--- src/rtl/matrix_row_reader.sv ---
// Matrix row reader: fetches one row at a time from the matrix row port
// and streams its elements out with valid/ready, tagged with row/column.
module matrix_row_reader #(
  parameter int NUM_ROWS = 11,
  parameter int NUM_COLS = 4,
  parameter int WIDTH    = 32,
  localparam int RW = (NUM_ROWS > 1) ? $clog2(NUM_ROWS) : 1,
  localparam int CW = (NUM_COLS > 1) ? $clog2(NUM_COLS) : 1
) (
  input  logic                      clk,
  input  logic                      rst,
  input  logic                      start,
  output logic                      busy,
  output logic                      finished,
  output logic [RW-1:0]             mat_row_addr,
  output logic                      mat_row_addr_ready,
  input  logic                      mat_row_valid,
  input  logic [NUM_COLS*WIDTH-1:0] mat_row_out,
  output logic [WIDTH-1:0]          out_data,
  output logic [RW-1:0]             out_row,
  output logic [CW-1:0]             out_col,
  output logic                      out_last,
  output logic                      out_valid,
  input  logic                      out_ready
);

  localparam logic [2:0] IDLE   = 3'd0;
  localparam logic [2:0] REQ    = 3'd1;
  localparam logic [2:0] WAIT   = 3'd2;
  localparam logic [2:0] STREAM = 3'd3;
  localparam logic [2:0] DONE   = 3'd4;

  localparam logic [RW-1:0] LAST_ROW = RW'(NUM_ROWS - 1);
  localparam logic [CW-1:0] LAST_COL = CW'(NUM_COLS - 1);

  logic [2:0]                state;
  logic [RW-1:0]             row;
  logic [CW-1:0]             col;
  logic [NUM_COLS*WIDTH-1:0] row_buf;

  logic row_end;
  logic mat_end;

  assign row_end = (col == LAST_COL);
  assign mat_end = row_end && (row == LAST_ROW);

  always_ff @(posedge clk or posedge rst) begin
    if (rst) begin
      state   <= IDLE;
      row     <= '0;
      col     <= '0;
      row_buf <= '0;
    end else begin
      unique case (state)
        IDLE: begin
          if (start) begin
            state <= REQ;
            row   <= '0;
          end
        end
        REQ: state <= WAIT;
        WAIT: begin
          if (mat_row_valid) begin
            row_buf <= mat_row_out;
            col     <= '0;
            state   <= STREAM;
          end
        end
        STREAM: begin
          if (out_ready) begin
            if (!row_end) begin
              col <= col + 1'b1;
            end else if (!mat_end) begin
              col   <= '0;
              row   <= row + 1'b1;
              state <= REQ;
            end else begin
              col   <= '0;
              state <= DONE;
            end
          end
        end
        DONE:    state <= IDLE;
        default: state <= IDLE;
      endcase
    end
  end

  // Outputs decode straight from the registered state and counters,
  // so they are stable for the whole cycle and zero after reset.
  assign busy               = (state == REQ) || (state == WAIT) ||
                              (state == STREAM);
  assign finished           = (state == DONE);
  assign mat_row_addr       = row;
  assign mat_row_addr_ready = (state == REQ);
  assign out_valid          = (state == STREAM);
  assign out_last           = (state == STREAM) && mat_end;
  assign out_row            = row;
  assign out_col            = col;
  assign out_data           = row_buf[int'(col)*WIDTH +: WIDTH];

endmodule

--- config.mk ---
export PLATFORM = asap7
export DESIGN_NAME = matrix_row_reader
export DESIGN_NICKNAME = d
export VERILOG_FILES = /design/src/rtl/matrix_row_reader.sv
export SDC_FILE = /design/constraint.sdc
export NUM_CORES = 1
export LEC_CHECK = 0
export BUFFER_PORTS_ARGS = -buffer_cell BUFx4_ASAP7_75t_R
export CORE_UTILIZATION = 45
export CORNER = BC
export DETAILED_ROUTE_END_ITERATION = 8
export GPL_ROUTABILITY_DRIVEN = 0
export PLACE_DENSITY_LB_ADDON = 0.15
export SLEW_MARGIN = 10
export SYNTH_ARGS = -nofsm -noshare
export SYNTH_HDL_FRONTEND = slang
export SYNTH_SLANG_ARGS = --single-unit
--- constraint.sdc ---
# times in ps, capacitances in fF
create_clock -name clk -period 280 [get_ports clk]
set_clock_uncertainty 5 [all_clocks]
set_input_delay 56 -clock clk [delete_from_list [all_inputs] [get_ports clk]]
set_output_delay 56 -clock clk [all_outputs]
set_load 1 [all_outputs]
# Yosys cells after proc, flatten, opt, wreduce, memory -nomap -nowiden
# Cells that the tools add are included.
# totals
elab_cells,44
ff_bits,137
output_inout_bits,47
input_bits,133
# classes
addsub,2
shifts,1
n_mux,15
n_reduce_logical,11
eq_ne,11
# op_table
op,count
$shiftx A128 B8 Y32,1
$mux W4,4
$mux W3,5
$pmux W3 S4,1
$pmux W4 S2,1
$eq A3 B2 Y1 const B,2
$mux W2,3
$ne A2 B2 Y1 const B,3
$reduce_and A5 Y1,1
$add A4 B1 Y4 const B,1
$eq A4 B4 Y1 const B,1
$ne A2 B1 Y1 const B,2
$pmux W2 S2,1
$reduce_and A4 Y1,1
$reduce_bool A2 Y1,2
$eq A3 B1 Y1 const B,1
$eq A3 B3 Y1 const B,1
$logic_not A3 Y1,1
$reduce_and A3 Y1,1
$add A2 B1 Y2 const B,1
$eq A2 B2 Y1 const B,1
$logic_and A1 B1 Y1,2
$logic_or A1 B1 Y1,2
$reduce_and A2 Y1,1

# Longest topological paths before layout
# logic_depth
ltp_word,6
depth_mapped,8
mapped_depth_nobuf,5

# Worst setup path before layout
# No wires, ideal clock.
# synth_path
path_kind,reg-to-output
startpoint,"register col[1], in the netlist out_col[1]"
endpoint,output port out_data[11]
path_slack_ps,69.0
arrival_time_ps,150.0
t_required_ps,219.0
path_stages_with_launch,6
cell_sequence,DFFASRHQNx1 -> BUFx2 -> BUFx2 -> BUFx2 -> OA211x2 -> AO21x1
# synth_between
elab_chain_len,1
# synth_rtl
item,line_no,rtl
start: declaration,38,logic [CW-1:0] col;
start signal: assignment,72,col <= col + 1'b1;
$shiftx A128 B8 Y32,100,assign out_data = row_buf[int'(col)*WIDTH +: WIDTH];
end: declaration,19,"output logic [WIDTH-1:0] out_data,"
# No other way between the ends.

# Worst setup path after layout
# layout_path
startpoint,register state[1]
endpoint,register row_buf[35]
# layout_between
elab_chain_len,2
# layout_rtl
item,line_no,rtl
start: declaration,36,logic [2:0] state;
start signal: assignment,49,state <= IDLE;
start signal: assignment,57,state <= REQ;
start signal: assignment,61,REQ: state <= WAIT;
$eq A3 B2 Y1,54,unique case (state)
$reduce_and A2 Y1 (no line),n/a,
end signal: assignment,64,row_buf <= mat_row_out;
end: declaration,39,logic [NUM_COLS*WIDTH-1:0] row_buf;
# No other way between the ends.
# A chain may end at the register's enable or synchronous reset.

==> out/metrics.cfg <==
[run_status]
status = finished, violations left
violations = negative setup slack

[logic_synthesis]
synth_top_area_frac = 0.504
synth.distinct_cells = 30
ys_seq_elements = 137
ys.warnings.count = 1
synth.largest_area_cell = DFFASRHQNx1
yosys.area_share.simple = 0.166
synth_comb_area_leader = compound AO/OA/AOI/OAI gates
synthXorXnorAreaFrac = 0
netlist_area_um2 = 103
syn_avg_cell_area_um2 = 0.148
synth_compound_area_frac = 0.267
synthAdderAreaFrac = 0
yosysSeqAreaShare = 0.504
synth_cells = 697
synthTopCellsByArea = DFFASRHQNx1 (50%), OA21x2 (13%), NAND2x1 (11%)

[sta]
timing.final.crit_share = 1.05
slew_headroom = 0.286
fin_tns_setup_ps = -327
drv_slew = 0
max_clock_freq_mhz = 3390
worst_slew_pin_slew_ps = 228
finalWorstSetupSlack_ps = -15.0
setup_viol = 56
min_period_ps = 295
finalHoldViolations = 0
rsz0062_at_grt = true

[setup_path]
start_kind = flop
crit_buf_inv = 2
cpLargestDelayFamily = simple AND/OR/NAND/NOR gates
cpPeakStageDelay_ps = 65
crit_chain = INVx1 > AND2x4 > NAND2x2 > BUFx24 > NAND2x1 > OA21x2
cp_max_fo = 102
cp_slowest_cell = DFFASRHQNx1
critPathKind = flop to flop
cp.arrival_ps = 336
critPathCaptureType = flop
worst-endpoint-required_ps = 321

[power_and_ir_drop]
p_per_area_nw_per_um2 = 35100
vdd_drop_max_uv = 9560
leakage_uw = 0.0767

[floorplanning]
die_width_um = 17.1
dieHeight_um = 17.1
start_util = 0.461
num_rows = 55
dieArea_um2 = 294
num_io_pins = 180
coreArea_um2 = 224

[routing]
dr.pass1.iters = 4
drt_wl_total_mm = 2.39
drtIter0Drc = 174
wl_m2_um = 914
antenna_left = 0
dr_wl_m4_um = 249
wire_per_inst_um = 2.11
drcViolationCount = 0
route.vias.total = 7632
avgViaCountPerCell = 6.76
m3_length_mm = 1.13

[final_layout]
finish.instance_area_um2 = 139
fin_cells = 1129
diodes = 0
syn_to_final_growth_pct = 34.7
drive_gt1_frac = 0.457
nets = 1139

[cts]
cts_buffers = 17
clk_path_buf_depth = 2
cts_sinks = 137
clkTransAtPathRegs_ps = 12
cts_tree = built
htree_levels = 4
cts_hold_buf = 0
clkLatencyLatePin_ps = 62
clockRootBuffer = BUFx4

[place]
hpwl_mm = 1.55
placed_cells = 1081
io_buffers = 179
placed_cell_area_um2 = 128

[grt]
grt_start_max_net_pins = 103
grt_pass1_vias = 7177
grt_overflow_total = 0
grtUsageTotal = 0.0943
grt_pass1_wl_mm = 3.60

[worst_hold_path]
hold_path_class = input pin to async pin

[flow_run]
drv_cap = 0

==> cells in the final DEF, fill, tap and decap left out, drive strengths merged <==
| cell type | synthesis | routed |
|---|---|---|
| AND2 | 8 | 8 |
| AND3 | 2 | 2 |
| AND4 | 5 | 5 |
| AND5 | 2 | 2 |
| AO21 | 70 | 70 |
| AO22 | 1 | 1 |
| AO221 | 2 | 2 |
| AO32 | 1 | 1 |
| BUF | 58 | 236 |
| DFFASRHQN | 137 | 137 |
| INV | 42 | 50 |
| NAND2 | 131 | 131 |
| NAND3 | 1 | 1 |
| NOR2 | 4 | 4 |
| OA21 | 130 | 130 |
| OA211 | 33 | 33 |
| OAI21 | 32 | 32 |
| OR2 | 34 | 34 |
| OR3 | 1 | 1 |
| OR4 | 2 | 2 |
| TIEHI | 1 | 137 |
==> logic make-up after synthesis <==
family | after synthesis
AO/OA/AOI/OAI | 269
other | 1
buffers and inverters | 100
AND/OR/NAND/NOR | 190
flip-flops | 137
==> synthesized netlist by cell type, drive strengths merged <==
| cell | number |
|---|---|
| DFFASRHQN | 137 |
| NAND2 | 131 |
| OA21 | 130 |
| AO21 | 70 |
| BUF | 58 |
| INV | 42 |
| OR2 | 34 |
| OA211 | 33 |
| OAI21 | 32 |
| AND2 | 8 |
| AND4 | 5 |
| NOR2 | 4 |
| AND3 | 2 |
| AND5 | 2 |
| AO221 | 2 |
| OR4 | 2 |
| AO22 | 1 |
| AO32 | 1 |
| NAND3 | 1 |
| OR3 | 1 |
| TIEHI | 1 |
==> worst paths after layout <==
path	start	end	slack, ps	depth (start not counted)
setup reg to reg	state[1]	row_buf[35]	-15	6
hold / removal	rst	row_buf[11]	5	2
min in group clk	mat_row_out[120]	row_buf[120]	7	2
hold reg to reg	row_buf[87]	row_buf[87]	42	2
max in group asynchronous	rst	row_buf[42]	177	3
setup / recovery	state[1]	row_buf[35]	-15	6
==> power by group <==
group	total, uW	switching (uW)	internal (uW)	leakage, uW
clock	813	306	507	0.00515
combinational	2540	1010	1530	0.0547
sequential	1530	257	1270	0.0168
==> per-layer routing <==
layer  track usage  part of all wire
M6               0                 0
M3           0.174              0.47
M7               0                 0
M2           0.227              0.38
M5          0.0335             0.039
M4          0.0328              0.10
==> through the flow <==
stage	util	total power [uW]	setup WS (ps)	hold slack [ps]
finish	0.621	4880	-15.0	5.17
global route	0.621	5040	-13.5	2.93
CTS	0.605	4680	-2.28	5.43
detailed placement	0.573	3780	43.1	41.8
global placement	0.573	3770	45.0	41.7
floorplan	-	3240	69.0	40.8
==> worst reg2reg max path, stage delays in order, from the launching register on <==
cell,delay (ps)
DFFASRHQNx1,65
INVx1,17
AND2x4,23
NAND2x2,20
BUFx24,25
NAND2x1,104
OA21x2,20
==> registers in the layout, indices dropped and copies added (netlist names) <==
register	flops
row_buf	128
mat_row_addr	4
state	3
out_col	2
==> what timing repair did <==
action | 4_1_cts | 5_1_grt
setup buffers | 4 | 1
gates resized for setup | 22 | 71
pin swaps | 0 | 27
cloned | 2 | 10
setup endpoints to repair | 33 | 33
endpoints found under the hold margin | 0 | 0
==> area by class of cell <==
type	count	area [um2]
clock buffer	25	4.96
fill	1216	84.8
clock inverter	7	0.612
timing repair buffer	211	24.8
tie	137	5.99
multi-input combinational	459	45.3
tap	110	3.21
sequential	137	51.9
timing repair inverter	1	0.0583
inverter	42	1.98
(Power assumes the default switching activity.)
